`src/rtl/addr8u_tr_sched.sv`:
```
`default_nettype none
// +----------------------------------------------------------------------------+
// | Module  : addr8u_tr_sched                                                  |
// | Brief   : Time-redundant scheduler: three runs of one 8-bit adder, voted.  |
// | Revision: 1.0                                                              |
// +----------------------------------------------------------------------------+
module addr8u_tr_sched #(
  parameter bit EARLY_EXIT = 1'b1,
  parameter int CNT_W      = 16
) (
  input  logic             clk,
  input  logic             rst,
  input  logic             in_valid,
  output logic             in_ready,
  input  logic [7:0]       in_a,
  input  logic [7:0]       in_b,
  output logic [7:0]       add_a,
  output logic [7:0]       add_b,
  input  logic [8:0]       add_sum,
  output logic             out_valid,
  input  logic             out_ready,
  output logic [8:0]       out_sum,
  output logic             out_corr,
  output logic             out_err,
  input  logic             cnt_clr,
  output logic [CNT_W-1:0] corr_cnt,
  output logic [CNT_W-1:0] err_cnt
);

  localparam logic [2:0] c_IDLE = 3'd0;
  localparam logic [2:0] c_RUN1 = 3'd1;
  localparam logic [2:0] c_RUN2 = 3'd2;
  localparam logic [2:0] c_RUN3 = 3'd3;
  localparam logic [2:0] c_DONE = 3'd4;

  localparam logic [CNT_W-1:0] c_CNT_ONE = {{(CNT_W-1){1'b0}}, 1'b1};

  logic [2:0]       r_state;
  logic [7:0]       r_op_a;
  logic [7:0]       r_op_b;
  logic [8:0]       r_r1;
  logic [8:0]       r_r2;
  logic [8:0]       r_sum;
  logic             r_corr;
  logic             r_err;
  logic [CNT_W-1:0] r_corr_cnt;
  logic [CNT_W-1:0] r_err_cnt;

  logic             w_early;
  logic             w_vote_ld;
  logic [8:0]       w_sum;
  logic             w_corr;
  logic             w_err;

  // Adder operands decode from registered state only, so they never glitch with in_*.
  always_comb begin
    add_a = 8'd0;
    add_b = 8'd0;
    case (r_state)
      c_RUN1, c_RUN3: begin
        add_a = r_op_a;
        add_b = r_op_b;
      end
      c_RUN2: begin
        add_a = r_op_b;
        add_b = r_op_a;
      end
      default: ;
    endcase
  end

  assign w_early   = EARLY_EXIT && (r_state == c_RUN2) && (add_sum == r_r1);
  assign w_vote_ld = (r_state == c_RUN3);

  // Word vote; add_sum is the third run while in RUN3.
  always_comb begin
    w_sum  = r_r1;
    w_corr = 1'b0;
    w_err  = 1'b0;
    if (r_r1 == r_r2) begin
      w_corr = (add_sum != r_r1);
    end else if (r_r1 == add_sum) begin
      w_corr = 1'b1;
    end else if (r_r2 == add_sum) begin
      w_sum  = r_r2;
      w_corr = 1'b1;
    end else begin
      w_err  = 1'b1;
    end
  end

  always_ff @(posedge clk) begin
    if (rst) begin
      r_state <= c_IDLE;
      r_op_a  <= 8'd0;
      r_op_b  <= 8'd0;
      r_r1    <= 9'd0;
      r_r2    <= 9'd0;
      r_sum   <= 9'd0;
      r_corr  <= 1'b0;
      r_err   <= 1'b0;
    end else begin
      case (r_state)
        c_IDLE: begin
          if (in_valid) begin
            r_op_a  <= in_a;
            r_op_b  <= in_b;
            r_state <= c_RUN1;
          end
        end
        c_RUN1: begin
          r_r1    <= add_sum;
          r_state <= c_RUN2;
        end
        c_RUN2: begin
          r_r2 <= add_sum;
          if (w_early) begin
            r_sum   <= r_r1;
            r_corr  <= 1'b0;
            r_err   <= 1'b0;
            r_state <= c_DONE;
          end else begin
            r_state <= c_RUN3;
          end
        end
        c_RUN3: begin
          r_sum   <= w_sum;
          r_corr  <= w_corr;
          r_err   <= w_err;
          r_state <= c_DONE;
        end
        c_DONE: begin
          if (out_ready) begin
            r_state <= c_IDLE;
          end
        end
        default: r_state <= c_IDLE;
      endcase
    end
  end

  // Saturating fault counters; clear has priority over a same-edge increment.
  always_ff @(posedge clk) begin
    if (rst || cnt_clr) begin
      r_corr_cnt <= '0;
      r_err_cnt  <= '0;
    end else begin
      if (w_vote_ld && w_corr && !(&r_corr_cnt)) begin
        r_corr_cnt <= r_corr_cnt + c_CNT_ONE;
      end
      if (w_vote_ld && w_err && !(&r_err_cnt)) begin
        r_err_cnt <= r_err_cnt + c_CNT_ONE;
      end
    end
  end

  assign in_ready  = (r_state == c_IDLE);
  assign out_valid = (r_state == c_DONE);
  assign out_sum   = r_sum;
  assign out_corr  = r_corr;
  assign out_err   = r_err;
  assign corr_cnt  = r_corr_cnt;
  assign err_cnt   = r_err_cnt;

endmodule
`default_nettype wire

```
`config.mk`:
```
export PLATFORM = ihp-sg13g2
export DESIGN_NAME = addr8u_tr_sched
export DESIGN_NICKNAME = d
export VERILOG_FILES = /design/src/rtl/addr8u_tr_sched.sv
export SDC_FILE = /design/constraint.sdc
export NUM_CORES = 1
export LEC_CHECK = 0
export ABC_AREA = 1
export BUFFER_PORTS_ARGS = -buffer_cell sg13g2_buf_4
export CORE_AREA = 17 17 168 171
export CTS_CLUSTER_SIZE = 5
export DETAILED_ROUTE_END_ITERATION = 10
export DIE_AREA = 0 0 185 188
export HOLD_SLACK_MARGIN = 0.05
export PLACE_DENSITY = 0.52
export SLEW_MARGIN = 20
export SYNTH_ARGS = -nofsm -noshare
export SYNTH_HDL_FRONTEND = slang
export SYNTH_SLANG_ARGS = --single-unit
```
`constraint.sdc`:
```
create_clock -name clk -period 2.15 [get_ports clk]
set_input_delay 0.43 -clock clk [delete_from_list [all_inputs] [get_ports clk]]
set_output_delay 0.43 -clock clk [all_outputs]
set_load 0.005 [all_outputs]
```
`ihp-sg13g2_excerpts/config.mk`:
```
# From ihp-sg13g2/config.mk (excerpt)
# A value set with ?= is a default, which the design's own settings replace.
export DONT_USE_CELLS += \
sg13g2_lgcp_1 \
sg13g2_sighold \
sg13g2_slgcp_1 \
sg13g2_dfrbp_2
export IO_PLACER_V ?= Metal2
export IO_PLACER_H ?= Metal3
export CORE_MARGIN ?= 17.5
export PLACE_DENSITY ?= 0.65
export MIN_ROUTING_LAYER    ?= Metal2
export MAX_ROUTING_LAYER    ?= Metal5
```
`ihp-sg13g2_excerpts/tech.lef`:
```
# From ihp-sg13g2/lef/sg13g2_tech.lef (excerpt)
LAYER Metal2
  TYPE ROUTING ;
  DIRECTION VERTICAL ;
  PITCH 0.48 ;
  WIDTH 0.20 ;
END Metal2
LAYER Metal3
  TYPE ROUTING ;
  DIRECTION HORIZONTAL ;
  PITCH 0.42 ;
  WIDTH 0.20 ;
END Metal3
LAYER Metal4
  TYPE ROUTING ;
  DIRECTION VERTICAL ;
  PITCH 0.48 ;
  WIDTH 0.20 ;
END Metal4
LAYER Metal5
  TYPE ROUTING ;
  DIRECTION HORIZONTAL ;
  PITCH 0.42 ;
  WIDTH 0.20 ;
END Metal5
# From ihp-sg13g2/lef/sg13g2_stdcell.lef (excerpt)
SITE CoreSite
  CLASS CORE ;
  SIZE 0.48 BY 3.78 ;
END CoreSite
```
`ihp-sg13g2_excerpts/setRC.tcl`:
```
# From ihp-sg13g2/setRC.tcl (excerpt)
# Resistance in kohm and capacitance in pF, per um of wire. Final timing uses extracted values instead.
set_layer_rc -layer Metal2 -resistance 2.53519E-03 -capacitance 1.69121E-04
set_layer_rc -layer Metal3 -resistance 1.54329E-03 -capacitance 1.82832E-04
set_layer_rc -layer Metal4 -resistance 6.31424E-04 -capacitance 1.66454E-04
set_layer_rc -layer Metal5 -resistance 6.84051E-04 -capacitance 8.57431E-05
set_wire_rc -signal -resistance 2.07259E-03 -capacitance 1.73072E-04
set_wire_rc -clock -resistance 2.48603E-03 -capacitance 1.44812E-04
```
`ihp-sg13g2_excerpts/cells.lib`:
```
/* Parts of the Liberty data used for synthesis and timing (excerpt, values as in the source). It
   holds, for a selection of cell families, the type with the most total area after synthesis (run
   1). Some cells of the worst setup path after layout (run 1) are included. Delay tables are given
   for some arcs of that path, cut to the rows and columns near its slews and loads. Everything else
   is left out. */
/* ihp-sg13g2/lib/sg13g2_stdcell_typ_1p20V_25C.lib */
library (sg13g2_stdcell_typ_1p20V_25C) {
  delay_model : table_lookup;
  capacitive_load_unit (1,pf);
  leakage_power_unit : "1pW";
  time_unit : "1ns";
  voltage_unit : "1V";
  input_threshold_pct_fall : 50;
  input_threshold_pct_rise : 50;
  nom_temperature : 25;
  nom_voltage : 1.2;
  output_threshold_pct_fall : 50;
  output_threshold_pct_rise : 50;
  slew_lower_threshold_pct_fall : 20;
  slew_lower_threshold_pct_rise : 20;
  slew_upper_threshold_pct_fall : 80;
  slew_upper_threshold_pct_rise : 80;
  operating_conditions (sg13g2_stdcell_typ_1p20V_25C) {
    process : 1;
    temperature : 25;
    voltage : 1.2;
  }
  lu_table_template (TIMING_DELAY_7x7ds1) {
    variable_1 : input_net_transition;
    variable_2 : total_output_net_capacitance;
  }
  cell (sg13g2_a21oi_1) {
    area : 9.072;
    cell_leakage_power : 114.477;
    pin (Y) {
      direction : "output";
      function : "!((A1*A2)+B1)";
    }
    pin (A1) {
      direction : "input";
      capacitance : 0.00301392;
    }
    pin (A2) {
      direction : "input";
      capacitance : 0.00304949;
    }
    pin (B1) {
      direction : "input";
      capacitance : 0.00287829;
    }
  }
  cell (sg13g2_buf_1) {
    area : 7.2576;
    pin (X) {
      direction : "output";
      function : "A";
      timing () {
        related_pin : "A";
        timing_sense : positive_unate;
        timing_type : combinational;
        cell_fall (TIMING_DELAY_7x7ds1) {
          index_1 ("0.0186, 0.0966, 0.174, 0.3294");
          index_2 ("0.0234, 0.039");
          values ( \
            "0.107891, 0.142774", \
            "0.142136, 0.177085", \
            "0.163464, 0.198522", \
            "0.194589, 0.229552" \
          );
        }
      }
    }
    pin (A) {
      direction : "input";
      capacitance : 0.00226339;
    }
  }
  cell (sg13g2_dfrbpq_1) {
    area : 48.9888;
    cell_leakage_power : 510.516;
    pin (Q) {
      direction : "output";
      function : "IQ";
      timing () {
        related_pin : "CLK";
        timing_sense : non_unate;
        timing_type : rising_edge;
        cell_rise (TIMING_DELAY_7x7ds1) {
          index_1 ("0.0186, 0.0966");
          index_2 ("0.0234, 0.039, 0.0648");
          values ( \
            "0.221556, 0.264872, 0.336742", \
            "0.259702, 0.303134, 0.374646" \
          );
        }
      }
    }
    pin (CLK) {
      direction : "input";
      capacitance : 0.00276968;
    }
    pin (D) {
      direction : "input";
      capacitance : 0.00141962;
    }
    pin (RESET_B) {
      direction : "input";
      capacitance : 0.00508666;
    }
    ff (IQ,IQN) {
      clear : "RESET_B'";
      clocked_on : "CLK";
      next_state : "D";
    }
  }
  cell (sg13g2_nand2_1) {
    area : 7.2576;
    cell_leakage_power : 81.2456;
    pin (Y) {
      direction : "output";
      function : "!(A*B)";
    }
    pin (A) {
      direction : "input";
      capacitance : 0.00288593;
    }
    pin (B) {
      direction : "input";
      capacitance : 0.00297812;
    }
  }
  cell (sg13g2_nand3_1) {
    area : 9.072;
    pin (Y) {
      direction : "output";
      function : "!(A*B*C)";
      timing () {
        related_pin : "A";
        timing_sense : negative_unate;
        timing_type : combinational;
        cell_fall (TIMING_DELAY_7x7ds1) {
          index_1 ("0.0186, 0.0966, 0.174");
          index_2 ("0.001, 0.0234");
          values ( \
            "0.0439296, 0.180243", \
            "0.0694206, 0.217081", \
            "0.0856332, 0.252329" \
          );
        }
      }
    }
    pin (A) {
      direction : "input";
      capacitance : 0.00287977;
    }
    pin (B) {
      direction : "input";
      capacitance : 0.00300949;
    }
    pin (C) {
      direction : "input";
      capacitance : 0.00297917;
    }
  }
  cell (sg13g2_nor2_2) {
    area : 10.8864;
    pin (Y) {
      direction : "output";
      function : "!(A+B)";
      timing () {
        related_pin : "B";
        timing_sense : negative_unate;
        timing_type : combinational;
        cell_rise (TIMING_DELAY_7x7ds1) {
          index_1 ("0.0186, 0.0966, 0.174");
          index_2 ("0.001, 0.0234, 0.039");
          values ( \
            "0.0310609, 0.0993172, 0.144975", \
            "0.0515849, 0.133242, 0.179925", \
            "0.062146, 0.161613, 0.212425" \
          );
        }
      }
    }
    pin (A) {
      direction : "input";
      capacitance : 0.00580332;
    }
    pin (B) {
      direction : "input";
      capacitance : 0.00560432;
    }
  }
  cell (sg13g2_o21ai_1) {
    area : 9.072;
    cell_leakage_power : 126.64;
    pin (Y) {
      direction : "output";
      function : "!((A1+A2)*B1)";
    }
    pin (A1) {
      direction : "input";
      capacitance : 0.00337155;
    }
    pin (A2) {
      direction : "input";
      capacitance : 0.0033406;
    }
    pin (B1) {
      direction : "input";
      capacitance : 0.00320963;
    }
  }
}
```
Use of the excerpt's cells after synthesis (run 1):

Instances and area
* dfrbpq_1: number 80, total area 3919.1 sq um
* a21oi_1: number 69, total area 626.0 sq um
* o21ai_1: number 63, total area 571.5 sq um
* nand2_1: number 67, total area 486.3 sq um
* nand3_1: number 25, total area 226.8 sq um
* buf_1: number 22, total area 159.7 sq um
* nor2_2: number 3, total area 32.7 sq um
* other types (17): number 207, total area 1763.6 sq um
* all cells: number 536, total area 7785.6 sq um

Slew, load and delay along the final worst setup path (run 1):

Loads are pin plus wire capacitance. Wire resistance can move a delay away from a plain table lookup.

* path kind: reg-to-reg
* launch clock arrival: 0.2983 ns

Arc by arc
* dfrbpq_1: timing arc CLK to Q, transitions rise to rise, input wire delay 0.0000 ns, slew at the input 0.0278 ns, fanout 6, output load 0.0272 pF, arc delay 0.2365 ns, output arrival 0.5348 ns
* nand3_1: timing arc A to Y, transitions rise to fall, input wire delay 0.0002 ns, slew at the input 0.1160 ns, fanout 4, output load 0.0174 pF, arc delay 0.1847 ns, output arrival 0.7196 ns
* nor3_2: timing arc C to Y, transitions fall to rise, input wire delay 0.0002 ns, slew at the input 0.1710 ns, fanout 3, output load 0.0151 pF, arc delay 0.1538 ns, output arrival 0.8736 ns
* nand4_1: timing arc A to Y, transitions rise to fall, input wire delay 0.0001 ns, slew at the input 0.1429 ns, fanout 2, output load 0.0112 pF, arc delay 0.1834 ns, output arrival 1.0572 ns
* nor2_2: timing arc B to Y, transitions fall to rise, input wire delay 0.0002 ns, slew at the input 0.1655 ns, fanout 2, output load 0.0082 pF, arc delay 0.0921 ns, output arrival 1.1495 ns
* nand3_1: timing arc A to Y, transitions rise to fall, input wire delay 0.0001 ns, slew at the input 0.0735 ns, fanout 4, output load 0.0177 pF, arc delay 0.1692 ns, output arrival 1.3187 ns
* nor3_2: timing arc C to Y, transitions fall to rise, input wire delay 0.0002 ns, slew at the input 0.1678 ns, fanout 2, output load 0.0086 pF, arc delay 0.1203 ns, output arrival 1.4392 ns
* nand3_1: timing arc A to Y, transitions rise to fall, input wire delay 0.0000 ns, slew at the input 0.1078 ns, fanout 4, output load 0.0150 pF, arc delay 0.1659 ns, output arrival 1.6052 ns
* buf_1: timing arc A to X, transitions fall to fall, input wire delay 0.0001 ns, slew at the input 0.1514 ns, fanout 6, output load 0.0314 pF, arc delay 0.1749 ns, output arrival 1.7802 ns
* nand3_1: timing arc A to Y, transitions fall to rise, input wire delay 0.0004 ns, slew at the input 0.1037 ns, fanout 2, output load 0.0080 pF, arc delay 0.0768 ns, output arrival 1.8573 ns
* nand2_1: timing arc A to Y, transitions rise to fall, input wire delay 0.0000 ns, slew at the input 0.0592 ns, fanout 1, output load 0.0042 pF, arc delay 0.0566 ns, output arrival 1.9140 ns
* nor2_1: timing arc A to Y, transitions fall to rise, input wire delay 0.0000 ns, slew at the input 0.0480 ns, fanout 1, output load 0.0032 pF, arc delay 0.0637 ns, output arrival 1.9777 ns

* data arrival time: 1.9778 ns
* required time: 2.3272 ns
* slack: 0.3495 ns

==> reports/metrics.csv, run 1 <==
stage,metric,value,unit
worst_setup_path,CP Data Arrival Time,1.98,ns
floorplan,Rows,40,
power_and_ir_drop,Clock Power Share,0.317,
job,max-cap violation count,0,
power_and_ir_drop,Int Power,3.870,mW
global_route,largest net degree at the start of global routing,17,
worst_hold_path,Min-Delay Endpoint,out_err,
logic_synthesis,Synth area leaders,"dfrbpq_1 50%, a21oi_1 8.0%, o21ai_1 7.3%",
worst_setup_path,Setup Crit Path Kind,flip-flop to flip-flop,
logic_synthesis,Cells after Synth,536,
worst_setup_path,Worst Setup End Kind,flip-flop,
worst_setup_path,Crit path required time,2.33,ns
placed_design,Port Buf Inserts,90,
clock_tree,Skew-Pair Late Insertion Delay,0.30,ns
placed_design,DP Wirelength,12720,um
timing,Slew @ Worst Pin,0.3105,ns
power_and_ir_drop,P per Cell Area,478.2,nW/um^2
floorplan,starting density of the core,0.3416,
worst_setup_path,reg2reg start,corr_cnt[0],
global_route,GR Overflow Total,0,
status,failing checks,fanout limit,
finish,share of layout cells above drive strength 1,0.1601,
timing,RSZ-0062 raised after global routing,false,
finish,"commonest non-fill, non-tap cell in the layout",buf_4,
power_and_ir_drop,Leak,822.2,nW
routing,Vias,3774,
routing,number of detailed-route iterations in the first pass,4,
logic_synthesis,mean area per synthesized cell,14.53,sq um
worst_setup_path,critical path startpoint category,flip-flop,
global_route,vias in the first global route,4023,
power_and_ir_drop,sequential share of power,0.499,
routing,initial detailed-routing violation count,133,
global_route,first-pass GRT wire length,25230,um
power_and_ir_drop,worst vdd ir,3.006,mV
timing,slew margin rel.,0.8762,
logic_synthesis,#FFs+latches synth,80,
floorplan,core area,22790,sq um
timing,endpoints failing setup,0,
worst_hold_path,Worst Hold Depth,2,
worst_hold_path,Hold Crit Class,input pin to flip-flop,
worst_setup_path,Worst R2R Setup Slack,0.35,ns
global_route,initial antenna violation count,0,
logic_synthesis,register area share after synthesis,0.5034,
worst_hold_path,worst hold start,rst,
worst_setup_path,R2R depth,11,
finish,Area Overhead vs Synth,34.19,%
clock_tree,CTS Sinks,80,
timing,fin crit period,1.801,ns
routing,final WL,15630,um
finish,n_diodes,0,
logic_synthesis,Synth warnings,1,
clock_tree,Resized Gates After CTS,0,
clock_tree,setup bufs post-CTS,0,
timing,"Slew Viols, Final",0,
finish,Layout Nets,763,
finish,most frequent cells in the layout,"90 x buf_4, 80 x dfrbpq_1, 80 x tiehi, 69 x a21oi_1, 68 x inv_1",
power_and_ir_drop,Sw Share,0.2252,
clock_tree,CTS tree,built,
power_and_ir_drop,Total Power,4.996,mW
timing,setup_tns,0,ns
floorplan,Tapcells,0,
power_and_ir_drop,combinational cell fraction of total power,0.183,
timing,Fmax,555.4,MHz
routing,DR vias/cell,5.163,
global_route,Tot GR Track Use,0.06334,
routing,DRC,0,
worst_setup_path,CP max FO,6,
logic_synthesis,synth unique cells,24,
routing,DR WL/cell,21.38,um
worst_setup_path,Reg2Reg Capture Point,corr_cnt[12],
timing,Fin Hold WS,0.2850,ns
finish,fillcell total,1431,
clock_tree,Post-CTS Hold Fix Bufs,0,
routing,post-route ant nets,0,
logic_synthesis,synthesized area,7786,sq um
clock_tree,Clock transition at path regs,0.03,ns
placed_design,Placer Congestion,0.5346,
clock_tree,H-tree depth,4,
logic_synthesis,top cell type by total area after synthesis,dfrbpq_1,
timing,Final Skew,0.004909,ns
floorplan,Die ar.,34780,sq um
floorplan,die width,185,um
status,status,"complete, but fails checks",
timing,Fin. Hold Viols,0,
clock_tree,CTS max path bufs,2,
floorplan,die height,188,um
floorplan,# IOs,91,
timing,final worst-path cycle share,0.8375,
clock_tree,CTS root buf,buf_8,
power_and_ir_drop,Psw,1.125,mW
timing,pins over their fanout limit,1,
logic_synthesis,Synth top area share,0.5034,
clock_tree,CTS buffer count,17,
## worst max-delay path by stage
stage                 from      endpoint  slack (ns)
5_1_grt        corr_cnt[0]   corr_cnt[7]         0.1
2_1_floorplan   add_sum[0]  corr_cnt[12]        0.59
6_report       corr_cnt[0]  corr_cnt[12]        0.35
4_1_cts         err_cnt[0]    err_cnt[7]        0.30
3_5_place_dp    add_sum[7]  corr_cnt[13]        0.16
3_3_place_gp    add_sum[2]  corr_cnt[13]        0.25
## metal layers
layer / up-vias / GRT usage / routed length (um)
Metal5: - / 0 / 4
Metal4: 2 / 0 / 56
Metal3: 20 / 0.1070 / 7209
Metal2: 1619 / 0.1501 / 8362
Metal1: 2133 / - / -
## through the flow
stage / utilization / worst slack (ns) / cell area [sq um] / instances
2_1_floorplan: - / 0.5921 / 8359 / 615
3_3_place_gp: 0.4256 / 0.2461 / 9698 / 714
3_5_place_dp: 0.4256 / 0.1586 / 9698 / 714
4_1_cts: 0.4584 / 0.3022 / 10450 / 731
5_1_grt: 0.4584 / 0.09785 / 10450 / 731
6_report: 0.4584 / 0.3495 / 10450 / 731
## power by group through the flow
stage                     registers (mW)  clock network, mW  logic (mW)
after floorplan                     2.48                  0       0.573
after global placement              2.51                  0       0.918
after detailed placement            2.52                  0       0.922
after CTS                           2.50               1.63       0.928
after global routing                2.52               1.69        1.04
final                               2.50               1.59       0.915
## cells by family (layout without fill, tap and decap cells)
group	Yosys count	after routing	synth area share
buf+inv	94	210	0.07667
flops	80	80	0.5034
compound gates	133	133	0.1557
xor+xnor	24	24	0.04474
other cells	1	80	0.0009322
simple gates	204	204	0.2186
## critical path, cell delays in order, from the launching register on
cell and delay (ns):
dfrbpq_1 0.24, nand3_1 0.18, nor3_2 0.15, nand4_1 0.18
nor2_2 0.09, nand3_1 0.17, nor3_2 0.12, nand3_1 0.17
buf_1 0.17, nand3_1 0.08, nand2_1 0.06, nor2_1 0.06
## area by class of cell
| cell class | instances | area (sq um) | share of cell area |
|---|---|---|---|
| inverter | 68 | 370.1 | 0.03543 |
| multi-input combinational | 361 | 3262 | 0.3123 |
| timing repair buffer | 125 | 1566 | 0.1499 |
| tie | 80 | 580.6 | 0.05557 |
| clock buffer | 17 | 749.3 | 0.07173 |
| sequential | 80 | 3919 | 0.3751 |
## sequential cells by signal (all words and copies together), names as in the netlist
register  count
out_corr      1
err_cnt      16
r_r2          9
out_err       1
r_op_b        8
r_op_a        8
r_r1          9
r_state       3
corr_cnt     16
out_sum       9
## cells in the mapped netlist
library cell	instances
nor2b_1	16
xnor2_1	10
and2_1	2
inv_1	68
nor3_2	3
or2_1	1
dfrbpq_1	80
nor4_1	2
nor2_1	42
buf_1	22
a21oi_2	1
tiehi	1
nand2b_1	5
buf_8	1
nor3_1	30
a21oi_1	69
nor2_2	3
nand2_1	67
xor2_1	14
o21ai_1	63
nand4_1	6
and3_1	2
nand3_1	25
buf_4	3
Note: power is estimated with default switching activity, not from simulation.
==> inputs of run 2 (changes only) <==
--- a/config.mk
+++ b/config.mk
@@ -5,14 +5,14 @@
 export SDC_FILE = /design/constraint.sdc
 export NUM_CORES = 1
 export LEC_CHECK = 0
-export ABC_AREA = 1
+export ABC_AREA = 0
 export BUFFER_PORTS_ARGS = -buffer_cell sg13g2_buf_4
-export CORE_AREA = 17 17 168 171
+export CORE_AREA = 17 17 173 176
 export CTS_CLUSTER_SIZE = 5
 export DETAILED_ROUTE_END_ITERATION = 10
-export DIE_AREA = 0 0 185 188
+export DIE_AREA = 0 0 190 193
 export HOLD_SLACK_MARGIN = 0.05
-export PLACE_DENSITY = 0.52
+export PLACE_DENSITY = 0.54
 export SLEW_MARGIN = 20
 export SYNTH_ARGS = -nofsm -noshare
 export SYNTH_HDL_FRONTEND = slang
==> constraint.sdc (replaced) <==
create_clock -name clk -period 1.5 [get_ports clk]
set_input_delay 0.3 -clock clk [delete_from_list [all_inputs] [get_ports clk]]
set_output_delay 0.3 -clock clk [all_outputs]
set_load 0.005 [all_outputs]
==> run 2 against run 1 <==
The run still ends with fanout limit unresolved; largest cell class is now multi-input combinational cells; critical path depth shrank 3; fmax increased by 26%; clock power up 43%; first-iteration DRC count rose by 20%.
==> reports/metrics.csv, run 2 <==
stage,metric,value,unit,change
placed_design,Port Buf Inserts,90,,unchanged
floorplan,die height,193,um,+2.7%
logic_synthesis,register area share after synthesis,0.4686,,-0.03480
routing,number of detailed-route iterations in the first pass,4,,unchanged
placed_design,Placer Congestion,0.5244,,-1.9%
clock_tree,CTS buffer count,17,,unchanged
logic_synthesis,mean area per synthesized cell,15.63,sq um,+7.6%
timing,Final Skew,0.005488,ns,+0.0005792 ns
floorplan,starting density of the core,0.3470,,+0.005394
finish,"commonest non-fill, non-tap cell in the layout",buf_4,,
finish,n_diodes,0,,unchanged
global_route,initial antenna violation count,0,,unchanged
clock_tree,CTS max path bufs,2,,unchanged
job,max-cap violation count,0,,unchanged
timing,fin crit period,1.435,ns,-0.3659 ns
power_and_ir_drop,combinational cell fraction of total power,0.128,,-0.055
floorplan,Rows,41,,+2.5%
routing,initial detailed-routing violation count,160,,+20%
power_and_ir_drop,Sw Share,0.1896,,-0.03559
worst_setup_path,CP Data Arrival Time,1.62,ns,-0.36 ns
status,status,"complete, but fails checks",,
worst_setup_path,CP max FO,6,,unchanged
global_route,GR Overflow Total,0,,unchanged
routing,DR WL/cell,22.65,um,+5.9%
floorplan,# IOs,91,,unchanged
logic_synthesis,Synth top area share,0.4686,,-0.03480
power_and_ir_drop,P per Cell Area,538.1,nW/um^2,+13%
worst_setup_path,Setup Crit Path Kind,flip-flop to flip-flop,,
timing,RSZ-0062 raised after global routing,true,,
worst_setup_path,"slowest stage delay, CP",0.22,ns,-0.02 ns
worst_setup_path,CP Cell Sequence,xor2_1 > nor4_2 > nand4_1 > buf_2 > and3_1 > buf_4 > nor3_1 > mux2_1,,
logic_synthesis,"top cells by count, synth","94 x nand2_1, 80 x dfrbpq_1, 65 x a21oi_1",,
logic_synthesis,ys flop type,dfrbpq_1,,
global_route,vias in the first global route,4308,,+7.1%
routing,DR vias/cell,5.462,,+5.8%
clock_tree,CTS tree,built,,
logic_synthesis,Synth warnings,1,,unchanged
clock_tree,Clock transition at path regs,0.03,ns,about the same
timing,setup_tns,0,ns,unchanged
logic_synthesis,top cell type by total area after synthesis,dfrbpq_1,,
worst_setup_path,critical path startpoint category,flip-flop,,
clock_tree,H-tree depth,4,,unchanged
logic_synthesis,most common cell in the synthesized netlist,nand2_1,,
clock_tree,Skew-Pair Late Insertion Delay,0.30,ns,about the same
floorplan,die width,190,um,+2.7%
worst_setup_path,Worst Setup End Kind,flip-flop,,
timing,Fin. Hold Viols,0,,unchanged
placed_design,DP Wirelength,13720,um,+7.8%
placed_design,pre-CTS setup slack,-0.1088,ns,-0.2674 ns
routing,post-route ant nets,0,,unchanged
routing,DRC,0,,unchanged
power_and_ir_drop,sequential share of power,0.502,,+0.003
power_and_ir_drop,worst vdd ir,18.56,mV,+520%
power_and_ir_drop,Int Power,4.992,mW,+29%
finish,fillcell total,1483,,+3.6%
timing,Slew @ Worst Pin,0.3029,ns,-0.007567 ns
routing,Vias,4206,,+11%
logic_synthesis,synthesized area,8364,sq um,+7.4%
power_and_ir_drop,Psw,1.169,mW,+3.9%
clock_tree,CTS root buf,buf_8,,
global_route,largest net degree at the start of global routing,17,,unchanged
logic_synthesis,Cells after Synth,535,,-0.19%
floorplan,Tapcells,0,,unchanged
finish,most frequent cells in the layout,"96 x buf_4, 92 x nand2_1, 80 x tiehi, 73 x dfrbpq_1, 66 x buf_1",,
logic_synthesis,Synth area leaders,"dfrbpq_1 47%, nand2_1 8.2%, a21oi_1 7.1%",,
worst_setup_path,cell family with most CP delay,simple AND/OR/NAND/NOR gates,,
logic_synthesis,synth unique cells,34,,+42%
status,failing checks,fanout limit,,
worst_setup_path,Worst R2R Setup Slack,0.07,ns,-0.28 ns
timing,slew margin rel.,0.8792,,+0.003018
worst_setup_path,slowest cell on the critical path,dfrbpq_1,,
worst_hold_path,Hold Crit Class,input pin to flip-flop,,
worst_setup_path,worst path bufs/invs,2,,+1
clock_tree,Post-CTS Hold Fix Bufs,0,,unchanged
routing,final WL,17440,um,+12%
timing,endpoints failing setup,0,,unchanged
timing,final worst slack,0.06539,ns,-0.2841 ns
timing,"Slew Viols, Final",0,,unchanged
worst_setup_path,Crit path required time,1.68,ns,-0.65 ns
global_route,first-pass GRT wire length,27540,um,+9.2%
timing,final worst-path cycle share,0.9564,,+0.1189
floorplan,core area,24100,sq um,+5.8%
global_route,Tot GR Track Use,0.06590,,+0.002558
finish,Area Overhead vs Synth,36.90,%,
placed_design,total placed instance area,10530,sq um,+8.5%
power_and_ir_drop,Leak,849.6,nW,+3.3%
timing,pins over their fanout limit,1,,unchanged
finish,Layout Nets,802,,+5.1%
power_and_ir_drop,Clock Power Share,0.371,,+0.054
logic_synthesis,#FFs+latches synth,80,,unchanged
timing,Fmax,697.1,MHz,+26%
floorplan,Die ar.,36670,sq um,+5.4%
clock_tree,CTS Sinks,80,,unchanged
finish,design area,11450,sq um,+9.6%
finish,share of layout cells above drive strength 1,0.2039,,+0.04384
==> run 2: cell types whose count changed in the layout (fill, tap and decap cells not counted), sizes merged, moves of 15 or more <==
cell | before | now
nor2 | 45 | 23
a22oi | 0 | 16
and2 | 2 | 17
nor3 | 33 | 16
nand2 | 67 | 94
mux2 | 0 | 24
inv | 68 | 20
buf | 142 | 198
o21ai | 63 | 20
==> run 2: cells by family (layout without fill, tap and decap cells) <==
group,Yosys count,in the layout,share of synthesized area
simple gates,239,239,0.2540
xor+xnor,27,27,0.04686
mux,24,24,0.05206
compound gates,102,102,0.1147
flops,80,80,0.4686
buf+inv,62,218,0.06291
other cells,1,80,0.0008677
==> run 2: worst paths after layout <==
kind | from | depth (start not counted) | endpoint
min reg2reg | r_state[2] | 1 | r_state[1]
max reg2reg | r_r2[2] | 8 | corr_cnt[1]
max | r_r2[2] | 8 | corr_cnt[1]
min | in_b[4] | 3 | r_op_b[4]
==> run 2: repair_timing <==
action	4_1_cts	5_1_grt
gates cloned	0	0
gates resized for setup	4	25
setup buffers	2	5
setup endpoints to repair	16	56
pin swaps	0	10
==> run 2: routing by layer <==
| layer | up-vias | GRT usage | routed length (um) |
|---|---|---|---|
| Metal5 | - | 0 | 12 |
| Metal4 | 2 | 0 | 358 |
| Metal3 | 58 | 0.1041 | 7684 |
| Metal2 | 1863 | 0.1670 | 9385 |
| Metal1 | 2283 | - | - |
==> run 2: cell type report <==
type                    instances  area [sq um]  area share
clock buffers                  17         749.3     0.06544
multi-input cells             392          3975      0.3472
repair buffers                181          2103      0.1836
inverters                      20         110.7    0.009666
flip-flops and latches         80          3932      0.3434
tie cells                      80         580.6     0.05071
==> run 2: power by group through the flow <==
stage	sequential (mW)	clock (mW)	combinational (mW)
after floorplan	3.09	0	0.499
after global placement	3.11	0	0.738
after detailed placement	3.11	0	0.742
after CTS	3.09	2.34	0.752
after global routing	3.10	2.43	0.874
final	3.09	2.28	0.786
==> run 2: per-stage QoR <==
stage               instances    util  power (mW)  hold WS, ns
finish                    770  0.4751       6.162       0.1721
detailed placement        746  0.4368       3.854       0.2984
global placement          746  0.4368       3.846       0.2964
floorplan                 614       -       3.591       0.2847
CTS                       765  0.4690       6.180       0.1485
global route              770  0.4751       6.403       0.1529
==> run 2: worst reg2reg max path: cells and delay by family (launching register included) <==
family,cells,stage delay [ns]
XOR/XNOR,1,0.13
buffers and inverters,2,0.22
multiplexers,1,0.19
AND/OR/NAND/NOR,4,0.57
flip-flops,1,0.22
